**config.mk**
```make
export PLATFORM = ihp-sg13g2
export DESIGN_NAME = sprite_cmd_queue
export DESIGN_NICKNAME = d
export VERILOG_FILES = /design/src/rtl/sprite_cmd_queue.sv
export SDC_FILE = /design/constraint.sdc
export NUM_CORES = 1
export LEC_CHECK = 0
export BUFFER_PORTS_ARGS = -buffer_cell sg13g2_buf_2
export CAP_MARGIN = 20
export CORE_UTILIZATION = 30
export CTS_CLUSTER_DIAMETER = 60
export CTS_CLUSTER_SIZE = 7
export DETAILED_ROUTE_END_ITERATION = 7
export GPL_TIMING_DRIVEN = 0
export SLEW_MARGIN = 20
export SYNTH_ARGS = -nofsm -noshare
export SYNTH_HDL_FRONTEND = slang
export SYNTH_SLANG_ARGS = --single-unit
```
**constraint.sdc**
```tcl
create_clock -name clock -period 7.8 [get_ports clock]
set_input_delay 1.56 -clock clock [delete_from_list [all_inputs] [get_ports clock]]
set_output_delay 1.56 -clock clock [all_outputs]
set_load 0.05 [all_outputs]
```
**src/rtl/sprite_cmd_queue.sv**
```systemverilog
// sprite_cmd_queue: producer end of the sprite draw queue.
// Assembles 6-byte sprite records (id, x_hi, x_lo, y_hi, y_lo, scale) from a
// byte stream into a FIFO. The head record is presented show-ahead and is
// popped by the consumer's one-cycle dequeue pulse. fb_resetting flushes all
// state, so every frame starts with an empty queue.
//
// Ports:
//   clock, fb_resetting           clock; asynchronous active-high reset/flush
//   in_valid/in_first/in_data     command byte stream; in_first restarts a record
//   in_ready                      byte accepted when in_valid && in_ready
//   sprite_queue_dequeue          pop request from the distributor
//   sprite_queue_is_empty         no valid head record (registered)
//   sprite_queue_sprite_*         head record fields (registered)
//   queue_count                   number of stored records
// Optional (macro SPRITE_QUEUE_STATS_EN):
//   stat_high_water               maximum queue_count since reset
//   stat_drops                    saturating count of cycles with a refused byte
module sprite_cmd_queue #(
  parameter int unsigned DEPTH = 16
) (
  input  logic                     clock,
  input  logic                     fb_resetting,
  input  logic                     in_valid,
  input  logic                     in_first,
  input  logic [7:0]               in_data,
  output logic                     in_ready,
  input  logic                     sprite_queue_dequeue,
  output logic                     sprite_queue_is_empty,
  output logic [7:0]               sprite_queue_sprite_id,
  output logic [15:0]              sprite_queue_sprite_x,
  output logic [15:0]              sprite_queue_sprite_y,
  output logic [7:0]               sprite_queue_sprite_scale,
  output logic [$clog2(DEPTH):0]   queue_count
`ifdef SPRITE_QUEUE_STATS_EN
  ,
  output logic [$clog2(DEPTH):0]   stat_high_water,
  output logic [15:0]              stat_drops
`endif
);

  localparam int unsigned PW = $clog2(DEPTH);
  localparam int unsigned CW = PW + 1;

  typedef struct packed {
    logic [7:0]  id;
    logic [15:0] x;
    logic [15:0] y;
    logic [7:0]  scale;
  } rec_t;

  typedef enum logic [2:0] {
    IDX0 = 3'd0,
    IDX1 = 3'd1,
    IDX2 = 3'd2,
    IDX3 = 3'd3,
    IDX4 = 3'd4,
    IDX5 = 3'd5
  } idx_e;

  idx_e            idx_q, idx_d, eff_idx;
  logic            accept, push, pop;
  logic [7:0]      part_id, part_x_hi, part_x_lo, part_y_hi, part_y_lo;
  rec_t            new_rec;
  rec_t            mem [DEPTH];
  logic [PW-1:0]   rd_ptr_q, rd_ptr_d, wr_ptr_q, wr_ptr_d;
  logic [CW-1:0]   count_q, count_d;
  rec_t            head_q, head_d;
  logic            empty_q;

  // Byte handshake; the registered count gates acceptance, no pop look-ahead.
  assign in_ready = !fb_resetting && (count_q < CW'(DEPTH));
  assign accept   = in_valid && in_ready;
  assign eff_idx  = in_first ? IDX0 : idx_q;
  assign new_rec  = {part_id, part_x_hi, part_x_lo, part_y_hi, part_y_lo, in_data};
  assign pop      = sprite_queue_dequeue && (count_q != '0);

  // Assembler byte-index register.
  always_ff @(posedge clock or posedge fb_resetting) begin
    if (fb_resetting) idx_q <= IDX0;
    else              idx_q <= idx_d;
  end

  // Assembler next index; the byte at index 5 completes and pushes the record.
  always_comb begin
    idx_d = idx_q;
    push  = 1'b0;
    if (accept) begin
      case (eff_idx)
        IDX0:    idx_d = IDX1;
        IDX1:    idx_d = IDX2;
        IDX2:    idx_d = IDX3;
        IDX3:    idx_d = IDX4;
        IDX4:    idx_d = IDX5;
        IDX5: begin
          idx_d = IDX0;
          push  = 1'b1;
        end
        default: idx_d = IDX0;
      endcase
    end
  end

  // Partial record bytes; the scale byte goes straight into the FIFO.
  always_ff @(posedge clock or posedge fb_resetting) begin
    if (fb_resetting) begin
      part_id   <= '0;
      part_x_hi <= '0;
      part_x_lo <= '0;
      part_y_hi <= '0;
      part_y_lo <= '0;
    end else if (accept) begin
      case (eff_idx)
        IDX0:    part_id   <= in_data;
        IDX1:    part_x_hi <= in_data;
        IDX2:    part_x_lo <= in_data;
        IDX3:    part_y_hi <= in_data;
        IDX4:    part_y_lo <= in_data;
        default: ;
      endcase
    end
  end

  // FIFO storage; contents need no reset since count gates visibility.
  always_ff @(posedge clock) begin
    if (push) mem[wr_ptr_q] <= new_rec;
  end

  // Pointer/count/head next state. The head bypasses the pushed record when it
  // lands exactly at the new read pointer (push into empty, or push+pop at 1).
  always_comb begin
    wr_ptr_d = push ? wr_ptr_q + PW'(1) : wr_ptr_q;
    rd_ptr_d = pop  ? rd_ptr_q + PW'(1) : rd_ptr_q;
    count_d  = count_q;
    case ({push, pop})
      2'b10:   count_d = count_q + CW'(1);
      2'b01:   count_d = count_q - CW'(1);
      default: count_d = count_q;
    endcase
    head_d = '0;
    if (count_d != '0) begin
      if (push && (wr_ptr_q == rd_ptr_d)) head_d = new_rec;
      else                                head_d = mem[rd_ptr_d];
    end
  end

  // FIFO control and registered head.
  always_ff @(posedge clock or posedge fb_resetting) begin
    if (fb_resetting) begin
      rd_ptr_q <= '0;
      wr_ptr_q <= '0;
      count_q  <= '0;
      head_q   <= '0;
      empty_q  <= 1'b1;
    end else begin
      rd_ptr_q <= rd_ptr_d;
      wr_ptr_q <= wr_ptr_d;
      count_q  <= count_d;
      head_q   <= head_d;
      empty_q  <= (count_d == '0);
    end
  end

  assign queue_count               = count_q;
  assign sprite_queue_is_empty     = empty_q;
  assign sprite_queue_sprite_id    = head_q.id;
  assign sprite_queue_sprite_x     = head_q.x;
  assign sprite_queue_sprite_y     = head_q.y;
  assign sprite_queue_sprite_scale = head_q.scale;

`ifdef SPRITE_QUEUE_STATS_EN
  // High-water mark and saturating refused-byte counter.
  always_ff @(posedge clock or posedge fb_resetting) begin
    if (fb_resetting) begin
      stat_high_water <= '0;
      stat_drops      <= '0;
    end else begin
      if (count_d > stat_high_water) stat_high_water <= count_d;
      if (in_valid && !in_ready && (stat_drops != 16'hFFFF))
        stat_drops <= stat_drops + 16'd1;
    end
  end
`endif

endmodule
```
=== Yosys cells after proc, flatten, opt, wreduce, memory -nomap -nowiden ===
Memories as Yosys holds them, arrays and structs flattened.
Index checks and enable logic that the tools add are counted.

* Memories: 1
* Flip-flop bits (word level): 105
* Memory bits (read-only): 0
* Logic and storage cells: 52
* Output and inout port bits: 55
* Bits in latches: 0
* RAM bits: 768
* Bits of input ports: 13

{| class="wikitable"
|+ Memories
! memory !! words !! bits a word !! rd ports !! clocked after memory_dff !! write ports !! RTL line !! RTL
|-
| mem || 16 || 48 || 1 || 0 || 1 || 64 || <nowiki>rec_t mem [DEPTH];</nowiki>
|}

* Mux-type cells: 10
* Multipliers: 0
* Shift-type cells: 0
* Div/mod/pow operators: 0
* Add/sub/neg operators: 4
* Equality and inequality tests: 8
* Magnitude comparators: 1
* Bitwise operators: 0
* Reductions and logical operators: 14

{| class="wikitable"
|+ Operator list
! operator !! count
|-
| $mux W48 || 2
|-
| $pmux W3 S5 || 1
|-
| $pmux W5 S2 || 1
|-
| $reduce_and A2 Y1 || 5
|-
| $reduce_bool A5 Y1 || 2
|-
| $add A4 B1 Y4 const B || 2
|-
| $eq A3 B2 Y1 const B || 2
|-
| $eq A3 B3 Y1 const B || 2
|-
| $add A5 B1 Y5 const B || 1
|-
| $logic_not A5 Y1 || 1
|-
| $lt A5 B5 Y1 const B || 1
|-
| $sub A5 B1 Y5 const B || 1
|-
| $eq A4 B4 Y1 || 1
|-
| $logic_and A1 B1 Y1 || 4
|-
| $mux W1 || 4
|-
| $mux W4 || 1
|-
| $eq A3 B1 Y1 const B || 1
|-
| $logic_not A3 Y1 || 1
|-
| $mux W3 || 1
|-
| $eq A2 B1 Y1 const B || 1
|-
| $eq A2 B2 Y1 const B || 1
|-
| $logic_not A1 Y1 || 1
|}

=== Depth between registers and ports, before layout ===
Gate-level depths: netlist of the first run.

* Depth in word-level cells: 8
* Gate-level depth with buffers: 13
* Mapped depth without buffers: 8

=== Worst setup path after synthesis of the first run ===
No wires, ideal clock.

* Kind: input port to output port
* Start point: input port fb_resetting
* End point: output port in_ready
* Required time: 6.240 ns
* Buffers on the path: 0
* Cell stages on the path: 1
* Slack: 4.350 ns
* Arrival time: 1.890 ns
* Cells stage by stage: nor2_1

* Word-level cells in the longest chain between the ends: 2

{| class="wikitable"
|+ Ends and longest elaborated chain
! item !! RTL line !! RTL
|-
| start, declared || 22 || <nowiki>input logic fb_resetting,</nowiki>
|-
| $logic_not A1 Y1 (no source line) || -- ||
|-
| $logic_and A1 B1 Y1 || 71 || <nowiki>assign in_ready = !fb_resetting && (count_q < CW'(DEPTH));</nowiki>
|-
| end, declared || 26 || <nowiki>output logic in_ready,</nowiki>
|}

No other way between the ends.

==> impl_summary.txt, run 1 <==
----------------------------------------------------
[Status]
  Result of the run ... finished, violations left
  Violated checks ... max-fanout violations

[Route]
  Wire length per cell after detailed routing ... ~45 um
  Starting DRT DRC Count ... between 2000 and 2500
  Average vias per placed instance ... 6.67
  Antenna-violating nets left ... 0
  Total detailed-routing wirelength ... 211000 um
  Number of iterations in the first detailed-routing pass ... 5
  Top layer in use ... Metal5
  Total Metal4 wirelength after detailed routing ... 10600 um
  Total routed wire length on the Metal2 layer ... 101000 um
  Routed wl Metal3 ... between 90000 and 100000 um
  Post-route DRC violation count ... 0
  Via count ... 31501

[Timing]
  Slew of the pin with the lowest slew margin ... 0.595 ns
  Number of max-fanout violations in the final report ... 1
  Setup clock skew after layout ... between 0.015 and 0.02 ns
  Max transition margin ... 76.3%
  Time the worst path needs with I/O delays and setup ... 4.25 ns
  Fmax ... 235 MHz
  WHS ... ~0.29 ns
  Share of the clock period used by the worst path after layout ... 54.5%
  Setup repair after global routing missed its margin ... no
  Pins over their slew limit ... 0
  Total count of hold-check failures in the final report ... 0
  Setup Viol. Count Final ... 0
  Sum of negative setup slack ... 0 ns

[Pwr]
  Total power draw ... 15.9 mW
  Total leakage power ... about 11000 nW
  Relative contribution of the clock network to total power ... 32.9%
  Portion of total power attributed to sequential cells ... 40.3%
  Combinational cell fraction of total power ... 26.9%
  Worst-case vdd ir drop ... around 5300 uV
  Switching share of power ... 26.0%
  Power density over the cells ... 164 nW/um^2
  Internal power summed over all cells ... between 10 and 15 mW
  Reported net switching power ... about 4.1 mW

[Critical path]
  FF-to-FF path depth ... 16
  Largest stage delay on the critical path ... around 0.4 ns
  Kind of capture point of the worst setup path ... flop
  Critical Path, Cell by Cell ... buf_2, buf_1, inv_1, a21oi_2, buf_8, buf_1, xnor2_1, buf_8, buf_16, buf_1, buf_16, buf_1, mux4_1, a221oi_1, and4_1, nor3_2
  Critical-path maximum fanout ... 8
  Critical Setup Path Class ... input port to flop
  Worst endpoint data arrival time ... ~4.5 ns
  Most prevalent standard cell on the critical path ... sg13g2_buf_1
  Reg-to-reg setup timing slack ... 4.14 ns
  Capture point of the worst reg-to-reg path ... sprite_queue_sprite_id[5]
  Reg-to-reg startpoint ... queue_count[0]
  Critical path's slowest cell ... sg13g2_buf_1
  Critical Path RT ... 8.06 ns
  CP startpoint kind ... input port

[Layout]
  Most common cell after layout, fill and taps aside ... sg13g2_mux2_1
  Fraction of layout instances using a drive strength above 1 ... roughly 11%
  Total number of nets in the final design ... 4700
  Total inserted antenna cells ... 0
  Number of non-filler instances in the completed layout ... around 4700
  Most used cells in the layout excluding fill and tap cells ... sg13g2_mux2_1, sg13g2_dfrbpq_1, sg13g2_tiehi
  Area overhead of the layout relative to synthesis ... 22.3%
  Cell area after layout ... 96900 sq um

[Yosys]
  Count of state elements after synthesis ... just under 900
  Synthesized area per cell ... 24.0 sq um
  Warnings, synthesis ... 1
  Cell variety after synth ... 36
  Part of the Yosys area used for sequential elements ... 54.0%
  Synth Cell Area ... 79200 sq um
  Library cell with the largest summed area after synthesis ... sg13g2_dfrbpq_1
  Synthesized instance count ... between 3000 and 4000
  Biggest area contributors in the synthesized netlist ... sg13g2_dfrbpq_1, sg13g2_mux2_1, sg13g2_mux4_1
  Top-area cell type share of the netlist area ... 54.0%

[Die]
  Chip height ... 549 um
  Floorplan die width ... 549 um
  Number of ports placed on the die boundary ... a little under 70
  Core area ... 262000 sq um
  Number of well taps ... 0
  Std-Cell Rows ... 135
  Die area ... 301000 sq um
  Initial Utilization ... a little under a third

[Clock network]
  Clk root buf ... sg13g2_buf_16
  Clock-pin slew of the registers on the worst-case setup and hold paths ... 0.02 ns
  H-tree lvl count ... 5
  Buffer levels on the longest clock path ... 4
  Post-cts hold buffer count ... 0
  Clock insertion delay at the later pin of the skew report ... 0.42 ns
  Post-cts resize count ... 0
  Setup Buffers After CTS ... 0
  Clk sinks ... 873
  Clock buffers created by TritonCTS ... 183
  Clock tree from TritonCTS ... done

[Global route]
  Largest net degree at the start of global routing ... 17
  Global-route wire length before repair ... slightly below 300000 um
  Number of antenna violations at the first check in global routing ... 7
  Via count of the first global-routing pass ... 32086
  GRT Overall Usage ... 8.83%
  GRT Residual Overflow ... 0

[Placed design]
  Instance area after placement ... 88000 sq um
  Cell count after placement ... 4502
  Input/output buffers ... 57
  Detailed-placement wirelength estimate ... 168000 um
  Routability congestion estimate ... 0.458

[Job]
  Max capacitance violation total ... 0

[Worst hold path]
  Hold Path Origin ... mem[2][46]
  Cell count of the worst hold path ... 2
  Class of the tightest hold or removal check ... flop to flop
  End of the worst hold path ... mem[2][46]

----------------------------------------------------
## power by group through the flow
stage	clock (mW)	sequential [mW]	combinational [mW]
final	5.23	6.41	4.28
after global routing	5.39	6.43	4.49
after CTS	5.22	6.42	4.23
after detailed placement	0	6.46	4.21
after global placement	0	6.46	3.78
after floorplan	0	6.55	2.53
## metrics by stage
step	util (%)	worst slack [ns]
3_3_place_gp	32.6	2.48
4_1_cts	37.0	3.66
6_report	37.0	3.55
2_1_floorplan	-	4.23
3_5_place_dp	33.6	3.17
5_1_grt	37.0	3.50
## worst max-delay path: cells and delay by family
family                    cells  cell delay, ns
buffers and inverters        10            1.79
muxes                         1            0.38
and+or+nand+nor               2            0.31
AOI/OAI and AO/OA             2            0.28
xor gates and xnor gates      1            0.17
## cell type report
cell class,count,area [sq um]
fillers,15752,165000
multi-input cells,1953,31800
clock inverters,22,156
flip-flops and latches,873,42800
tie cells,768,5570
repair buffers,429,3220
plain buffers,414,4260
inverters,65,356
clock buffers,196,8760
## how the worst max path moves through the flow
stage                                    start                   endpoint  slack, ns
final                     sprite_queue_dequeue  sprite_queue_sprite_id[5]       3.55
after global routing      sprite_queue_dequeue  sprite_queue_sprite_id[5]       3.50
after CTS                 sprite_queue_dequeue  sprite_queue_sprite_id[5]       3.66
after detailed placement  sprite_queue_dequeue  sprite_queue_sprite_id[5]       3.17
after global placement            fb_resetting   sprite_queue_sprite_y[4]       2.48
after floorplan                   fb_resetting                   idx_q[0]       4.23
## cells in the mapped netlist, drive strengths merged
library cell  count
nor2b             2
dfrbpq          873
and3              3
tiehi             1
nand3            62
nand2b            6
nor3             59
nand2            31
inv              65
or3              98
a221oi           51
a21oi           151
and4             95
mux2            895
and2             50
a21o              2
or2               2
mux4            142
buf             414
xor2              1
or4               2
a22oi           143
xnor2            14
nand3b           52
nor4              3
o21ai            20
nor2             65
nand4             4
## sequential cells by signal, indices dropped and copies added (netlist names)
register	cells
mem	768
part_id	8
sprite_queue_sprite_id	8
queue_count	5
part_x_hi	8
part_y_lo	8
wr_ptr_q	4
part_y_hi	8
sprite_queue_is_empty	1
sprite_queue_sprite_x	16
part_x_lo	8
sprite_queue_sprite_scale	8
idx_q	3
rd_ptr_q	4
sprite_queue_sprite_y	16
## kinds of logic (layout without fill, tap and decap cells)
group	Yosys count	after routing	synth area share, %
AOI/OAI and AO/OA	367	367	4.89
xor gates and xnor gates	15	15	0.275
buffers and inverters	479	1126	5.83
DFF	873	873	54.0
muxes	1037	1037	27.3
other	1	768	0.00916
and+or+nand+nor	534	534	7.66
## routing by layer
metal,global-route usage [%],up-vias
Metal2,19.9,15181
Metal3,15.0,1182
Metal1,-,15088
Metal5,0.136,-
Metal4,0.640,50
(Power assumes the default switching activity.)
==> inputs of run 2 (changes only) <==
==> constraint.sdc (replaced) <==
create_clock -name clock -period 3.7 [get_ports clock]
set_input_delay 0.74 -clock clock [delete_from_list [all_inputs] [get_ports clock]]
set_output_delay 0.74 -clock clock [all_outputs]
set_load 0.05 [all_outputs]
==> run 2 against run 1 <==
  * The run still ends with max-fanout violations unresolved
  * Sequential share of layout area about the same
  * Highest routed layer unchanged
  * Utilization hardly changed
  * Routed wire length about the same
  * Sequential power rose by 110%
  * Power up 110%
  * Critical path depth is the same
  * Hold slack is essentially flat
  * Largest power group unchanged
  * Cell area about the same
  * Via count about the same
  * Register-to-register slack worse by 3.9 ns
  * Clock power grew 110%
==> impl_summary.txt, run 2 (synthesis results as in run 1) <==
----------------------------------------------------
[Critical path]
  Critical Path, Cell by Cell ... buf_8, buf_1, nor4_2, a21oi_2, buf_8, buf_1, xnor2_1, buf_8, buf_16, buf_1, buf_16, buf_2, mux4_1, a221oi_1, and4_1, nor3_2
  Critical-path maximum fanout ... 8 (unchanged)
  Critical path's slowest cell ... sg13g2_buf_1
  CP startpoint kind ... flop
  Critical Setup Path Class ... flop to flop
  Largest stage delay on the critical path ... 0.37 ns (-0.03 ns)
  Kind of capture point of the worst setup path ... flop
  Worst endpoint data arrival time ... 3.75 ns (-0.76 ns)
  Critical Path RT ... 3.97 ns (-4.09 ns)

[Global route]
  GRT Overall Usage ... 8.83% (unchanged)
  GRT Residual Overflow ... 0 (unchanged)
  Via count of the first global-routing pass ... 32086 (unchanged)
  Global-route wire length before repair ... 293000 um (unchanged)
  Largest net degree at the start of global routing ... 17 (unchanged)
  Number of antenna violations at the first check in global routing ... 7 (unchanged)

[Die]
  Std-Cell Rows ... 135 (unchanged)
  Die area ... 301000 sq um (unchanged)
  Number of ports placed on the die boundary ... 68 (unchanged)
  Floorplan die width ... 549 um (unchanged)
  Chip height ... 549 um (unchanged)
  Core area ... 262000 sq um (unchanged)
  Number of well taps ... 0 (unchanged)
  Initial Utilization ... 30.2% (unchanged)

[Layout]
  Area overhead of the layout relative to synthesis ... 22.4% (about the same)
  Fraction of layout instances using a drive strength above 1 ... 10.9% (+0.021 points)
  Register with the most flip-flops ... mem
  Number of flip-flops in the largest register ... 768 (unchanged)
  Most common cell after layout, fill and taps aside ... sg13g2_mux2_1
  Fill cells ... 15752 (unchanged)
  Total number of nets in the final design ... 4700 (unchanged)
  Total inserted antenna cells ... 0 (unchanged)
  Most used cells in the layout excluding fill and tap cells ... sg13g2_mux2_1, sg13g2_dfrbpq_1, sg13g2_tiehi

[Placed design]
  Pre-CTS setup slack ... -0.109 ns (-3.28 ns)
  Routability congestion estimate ... 0.458 (unchanged)
  Detailed-placement wirelength estimate ... 168000 um (unchanged)
  Input/output buffers ... 57 (unchanged)

[Route]
  Post-route DRC violation count ... 0 (unchanged)
  Antenna-violating nets left ... 0 (unchanged)
  Number of iterations in the first detailed-routing pass ... 5 (unchanged)
  Wire length per cell after detailed routing ... 44.7 um (about the same)
  Average vias per placed instance ... 6.67 (about the same)
  Total detailed-routing wirelength ... 211000 um (about the same)
  Via count ... 31473 (-0.089%)
  Starting DRT DRC Count ... 2205 (+0.73%)

[Job]
  Max capacitance violation total ... 0 (unchanged)

[Timing]
  Fin worst setup slack ... 0.217 ns (-3.33 ns)
  Setup repair after global routing missed its margin ... no
  Pins over their slew limit ... 0 (unchanged)
  Max transition margin ... 76.1% (-0.18 points)
  Slew of the pin with the lowest slew margin ... 0.600 ns (+0.00460 ns)
  Number of max-fanout violations in the final report ... 1 (unchanged)
  Share of the clock period used by the worst path after layout ... 94.1%
  Time the worst path needs with I/O delays and setup ... 3.48 ns
  Setup Viol. Count Final ... 0 (unchanged)
  Total count of hold-check failures in the final report ... 0 (unchanged)
  Setup clock skew after layout ... 0.0192 ns (+0.000504 ns)
  Fmax ... 287 MHz
  Sum of negative setup slack ... 0 ns (unchanged)

[Pwr]
  Total leakage power ... 11000 nW (about the same)
  Power density over the cells ... 347 nW/um^2 (+110%)
  Worst-case vdd ir drop ... 11300 uV (+110%)

[Status]
  Result of the run ... finished, violations left
  Violated checks ... max-fanout violations

[Clock network]
  Clock-pin slew of the registers on the worst-case setup and hold paths ... 0.02 ns (about the same)
  Setup Buffers After CTS ... 0 (unchanged)
  H-tree lvl count ... 5 (unchanged)
  Buffer levels on the longest clock path ... 4 (unchanged)
  Post-cts resize count ... 0 (unchanged)
  Clock tree from TritonCTS ... done
  Clock insertion delay at the later pin of the skew report ... 0.42 ns (about the same)
  Post-cts hold buffer count ... 0 (unchanged)
  Clk root buf ... sg13g2_buf_16
  Clock buffers created by TritonCTS ... 183 (unchanged)
  Clk sinks ... 873 (unchanged)

[Worst hold path]
  Class of the tightest hold or removal check ... flop to flop

----------------------------------------------------
## run 2: cell types whose count changed in the layout (fill, tap and decap cells not counted)
cell          delta
sg13g2_buf_1     -1
sg13g2_buf_2     +1
## run 2: final timing paths
check / from / to / slack (ns) / cells past startpoint
max in group asynchronous: fb_resetting / part_y_lo[1] / 1.49 / 7
min in group asynchronous: fb_resetting / sprite_queue_sprite_x[14] / 1.11 / 4
hold reg to reg: mem[6][46] / mem[6][46] / 0.29 / 2
setup / recovery: queue_count[0] / sprite_queue_sprite_id[5] / 0.22 / 16
setup reg to reg: queue_count[0] / sprite_queue_sprite_id[5] / 0.22 / 16
hold / removal: mem[6][46] / mem[6][46] / 0.29 / 2
## run 2: metal layers
layer   share of wire [%]  vias up  wire, um  track usage (%)
Metal5               0.50        -      1050            0.136
Metal4                5.2       46     11100            0.640
Metal3                 47     1199     98600             15.0
Metal2                 48    15145    100000             19.9
Metal1                  -    15083         -                -
## run 2: through the flow
stage / hold WS [ns] / util, % / area (sq um) / total power, mW / std cells
floorplan: 0.260 / - / 84800 / 19.1 / 4073
global placement: 0.273 / 32.6 / 85300 / 21.6 / 4130
detailed placement: 0.277 / 33.6 / 88000 / 22.5 / 4502
CTS: 0.284 / 37.0 / 96900 / 33.4 / 4720
global route: 0.312 / 37.0 / 96900 / 34.4 / 4720
finish: 0.288 / 37.0 / 96900 / 33.6 / 4720
## run 2: worst max-delay path: cells and delay by family, from the launching register on
family,cells,cell delay [ns]
xor+xnor,1,0.16
flops,1,0.27
mux,1,0.33
compound gates,2,0.33
simple gates,3,0.62
buf+inv,9,1.60
## run 2: where the power goes
group	switching [mW]	internal, mW
logic	5.23	3.80
registers	0.114	13.4
clock network	3.41	7.61
## run 2: final cells by class
cell class | count | area (sq um) | area share (%)
clock inverter | 22 | 156 | 0.161
timing repair buffer | 429 | 3220 | 3.32
buffer | 414 | 4260 | 4.40
clock buffer | 196 | 8760 | 9.04
sequential | 873 | 42800 | 44.1
multi-input combinational | 1953 | 31800 | 32.8
inverter | 65 | 356 | 0.367
tie | 768 | 5570 | 5.75
==> inputs of run 3 (changes only) <==
--- a/config.mk
+++ b/config.mk
@@ -7,6 +7,7 @@
 export LEC_CHECK = 0
 export BUFFER_PORTS_ARGS = -buffer_cell sg13g2_buf_2
 export CAP_MARGIN = 20
+export CORE_MARGIN = 24
 export CORE_UTILIZATION = 30
 export CTS_CLUSTER_DIAMETER = 60
 export CTS_CLUSTER_SIZE = 7
==> run 3 against run 2 <==
  * The run still ends with max-fanout violations unresolved
  * Worst setup slack gained 0.11 ns
  * Routed wire length shrank 0.55%
  * Non-clock buffer count is the same
  * Maximum frequency grew 3.2%
  * Combinational power is essentially flat
  * Cell count is essentially flat
  * Critical endpoint unchanged
==> impl_summary.txt, run 3 (synthesis results as in run 1) <==
----------------------------------------------------
[Status]
  Result of the run ... finished, violations left
  Violated checks ... max-fanout violations

[Global route]
  GRT Residual Overflow ... 0 (unchanged)
  Global-route wire length before repair ... 292000 um (-0.44%)
  Largest net degree at the start of global routing ... 17 (unchanged)
  Via count of the first global-routing pass ... 32195 (+0.34%)
  Number of antenna violations at the first check in global routing ... 3 (-4)
  GRT Overall Usage ... 8.35% (-0.48 points)

[Clock network]
  Buffer levels on the longest clock path ... 4 (unchanged)
  Clock-pin slew of the registers on the worst-case setup and hold paths ... 0.02 ns (about the same)
  H-tree lvl count ... 5 (unchanged)
  Clock insertion delay at the later pin of the skew report ... 0.42 ns (about the same)
  Clk root buf ... sg13g2_buf_16
  Post-cts hold buffer count ... 0 (unchanged)
  Clock buffers created by TritonCTS ... 183 (unchanged)
  Setup Buffers After CTS ... 0 (unchanged)
  Clk sinks ... 873 (unchanged)
  Clock tree from TritonCTS ... done
  Post-cts resize count ... 0 (unchanged)

[Timing]
  Time the worst path needs with I/O delays and setup ... 3.38 ns (-0.108 ns)
  Setup Viol. Count Final ... 0 (unchanged)
  Share of the clock period used by the worst path after layout ... 91.2% (-2.9 points)
  Setup repair after global routing missed its margin ... no
  Slew of the pin with the lowest slew margin ... 0.591 ns (-0.00929 ns)
  Fmax ... 296 MHz (+3.2%)
  Pins over their slew limit ... 0 (unchanged)
  Number of max-fanout violations in the final report ... 1 (unchanged)
  Total count of hold-check failures in the final report ... 0 (unchanged)
  WHS ... 0.283 ns (-0.00572 ns)
  Max transition margin ... 76.4% (+0.37 points)
  Setup clock skew after layout ... 0.0155 ns (-0.00374 ns)

[Placed design]
  Instance area after placement ... 88000 sq um (unchanged)
  Detailed-placement wirelength estimate ... 167000 um (-0.69%)
  Input/output buffers ... 57 (unchanged)
  Cell count after placement ... 4502 (unchanged)
  Routability congestion estimate ... 0.464 (+1.3%)

[Layout]
  Total number of nets in the final design ... 4700 (unchanged)
  Post-layout utilization of the core ... 37.0% (about the same)
  Fill cells ... 15684 (-0.43%)
  Most used cells in the layout excluding fill and tap cells ... sg13g2_mux2_1, sg13g2_dfrbpq_1, sg13g2_tiehi
  Number of non-filler instances in the completed layout ... 4723 (+0.064%)
  Total inserted antenna cells ... 0 (unchanged)
  Cell area after layout ... 96900 sq um (about the same)
  Number of flip-flops in the largest register ... 768 (unchanged)
  Most common cell after layout, fill and taps aside ... sg13g2_mux2_1
  Area overhead of the layout relative to synthesis ... 22.4% (about the same)
  Register with the most flip-flops ... mem
  Fraction of layout instances using a drive strength above 1 ... 10.9% (about the same)

[Route]
  Wire length per cell after detailed routing ... 44.4 um (-0.62%)
  Average vias per placed instance ... 6.64 (-0.41%)
  Via count ... 31364 (-0.35%)
  Number of iterations in the first detailed-routing pass ... 5 (unchanged)
  Starting DRT DRC Count ... 2176 (-1.3%)
  Post-route DRC violation count ... 0 (unchanged)
  Antenna-violating nets left ... 0 (unchanged)
  Total detailed-routing wirelength ... 210000 um (-0.55%)

[Die]
  Die area ... 316000 sq um (+4.8%)
  Number of well taps ... 0 (unchanged)
  Initial Utilization ... 30.2% (about the same)
  Chip height ... 562 um (+2.4%)
  Floorplan die width ... 562 um (+2.4%)
  Number of ports placed on the die boundary ... 68 (unchanged)
  Std-Cell Rows ... 135 (unchanged)
  Core area ... 262000 sq um (about the same)

[Critical path]
  Kind of capture point of the worst setup path ... flop
  Critical Setup Path Class ... flop to flop
  Critical Path RT ... 3.97 ns (about the same)
  Worst endpoint data arrival time ... 3.65 ns (-0.10 ns)
  Reg-to-reg setup timing slack ... 0.32 ns (+0.11 ns)
  Critical-path maximum fanout ... 8 (unchanged)
  CP startpoint kind ... flop

[Pwr]
  Relative contribution of the clock network to total power ... 32.8% (about the same)
  Reported net switching power ... 8.69 mW (-0.66%)
  Total leakage power ... 11000 nW (+0.24%)
  Combinational cell fraction of total power ... 26.9% (about the same)
  Switching share of power ... 25.9% (-0.14 points)
  Internal power summed over all cells ... 24.8 mW (about the same)
  Worst-case vdd ir drop ... 5720 uV (-49%)
  Portion of total power attributed to sequential cells ... 40.3% (about the same)
  Total power draw ... 33.5 mW (-0.12%)
  Power density over the cells ... 346 nW/um^2 (-0.14%)

[Worst hold path]
  Class of the tightest hold or removal check ... flop to flop

[Job]
  Max capacitance violation total ... 0 (unchanged)

----------------------------------------------------
run 3: power groups by stage:
stage | clock network (mW) | registers, mW | logic (mW)
6_report | 11.0 | 13.5 | 9.01
5_1_grt | 11.4 | 13.5 | 9.48
2_1_floorplan | 0 | 13.8 | 5.33
3_3_place_gp | 0 | 13.6 | 7.97
3_5_place_dp | 0 | 13.6 | 8.89
4_1_cts | 11.0 | 13.5 | 8.92
run 3: per-stage QoR:
step | setup TNS (ns) | setup WS, ns
after floorplan | 0 | 0.947
after global placement | -74.73 | -0.856
after detailed placement | -0.420 | -0.0908
after CTS | 0 | 0.107
after global routing | 0 | 0.183
final | 0 | 0.325
run 3: final cells by class:
| class | instances | area, sq um | share of cell area (%) |
|---|---|---|---|
| plain buffers | 414 | 4260 | 4.40 |
| clock buffers | 197 | 8780 | 9.06 |
| clock inverters | 24 | 158 | 0.163 |
| inverters | 65 | 356 | 0.367 |
| multi-input cells | 1953 | 31800 | 32.8 |
| flip-flops and latches | 873 | 42800 | 44.1 |
| tie cells | 768 | 5570 | 5.75 |
| repair buffers | 429 | 3220 | 3.32 |
run 3: path summary, 6_finish.rpt:
kind                                     start                   endpoint  cells past startpoint
min in group asynchronous         fb_resetting                rd_ptr_q[1]                      3
worst max register to register  queue_count[0]  sprite_queue_sprite_id[5]                     16
worst max-delay path            queue_count[0]  sprite_queue_sprite_id[5]                     16
worst min register to register      mem[6][46]                 mem[6][46]                      2
worst min-delay path                mem[6][46]                 mem[6][46]                      2
max in group asynchronous         fb_resetting               part_y_lo[1]                      6
run 3: metal layers:
metal | track usage (%) | wire length, um | part of all wire (%)
Metal2 | 19.0 | 100000 | 48
Metal3 | 14.2 | 97900 | 47
Metal4 | 0.518 | 10800 | 5.2
Metal5 | 0.122 | 1070 | 0.51
run 3: worst max-delay path, cell delays in order (launching register included):
cell	delay, ns
sg13g2_dfrbpq_1	0.26
sg13g2_buf_8	0.12
sg13g2_buf_1	0.14
sg13g2_nor4_2	0.31
sg13g2_a21oi_2	0.13
sg13g2_buf_8	0.10
sg13g2_buf_1	0.20
sg13g2_xnor2_1	0.15
sg13g2_buf_8	0.15
sg13g2_buf_16	0.09
sg13g2_buf_1	0.37
sg13g2_buf_16	0.19
sg13g2_buf_2	0.25
sg13g2_mux4_1	0.31
sg13g2_a221oi_1	0.20
sg13g2_and4_1	0.22
sg13g2_nor3_2	0.06
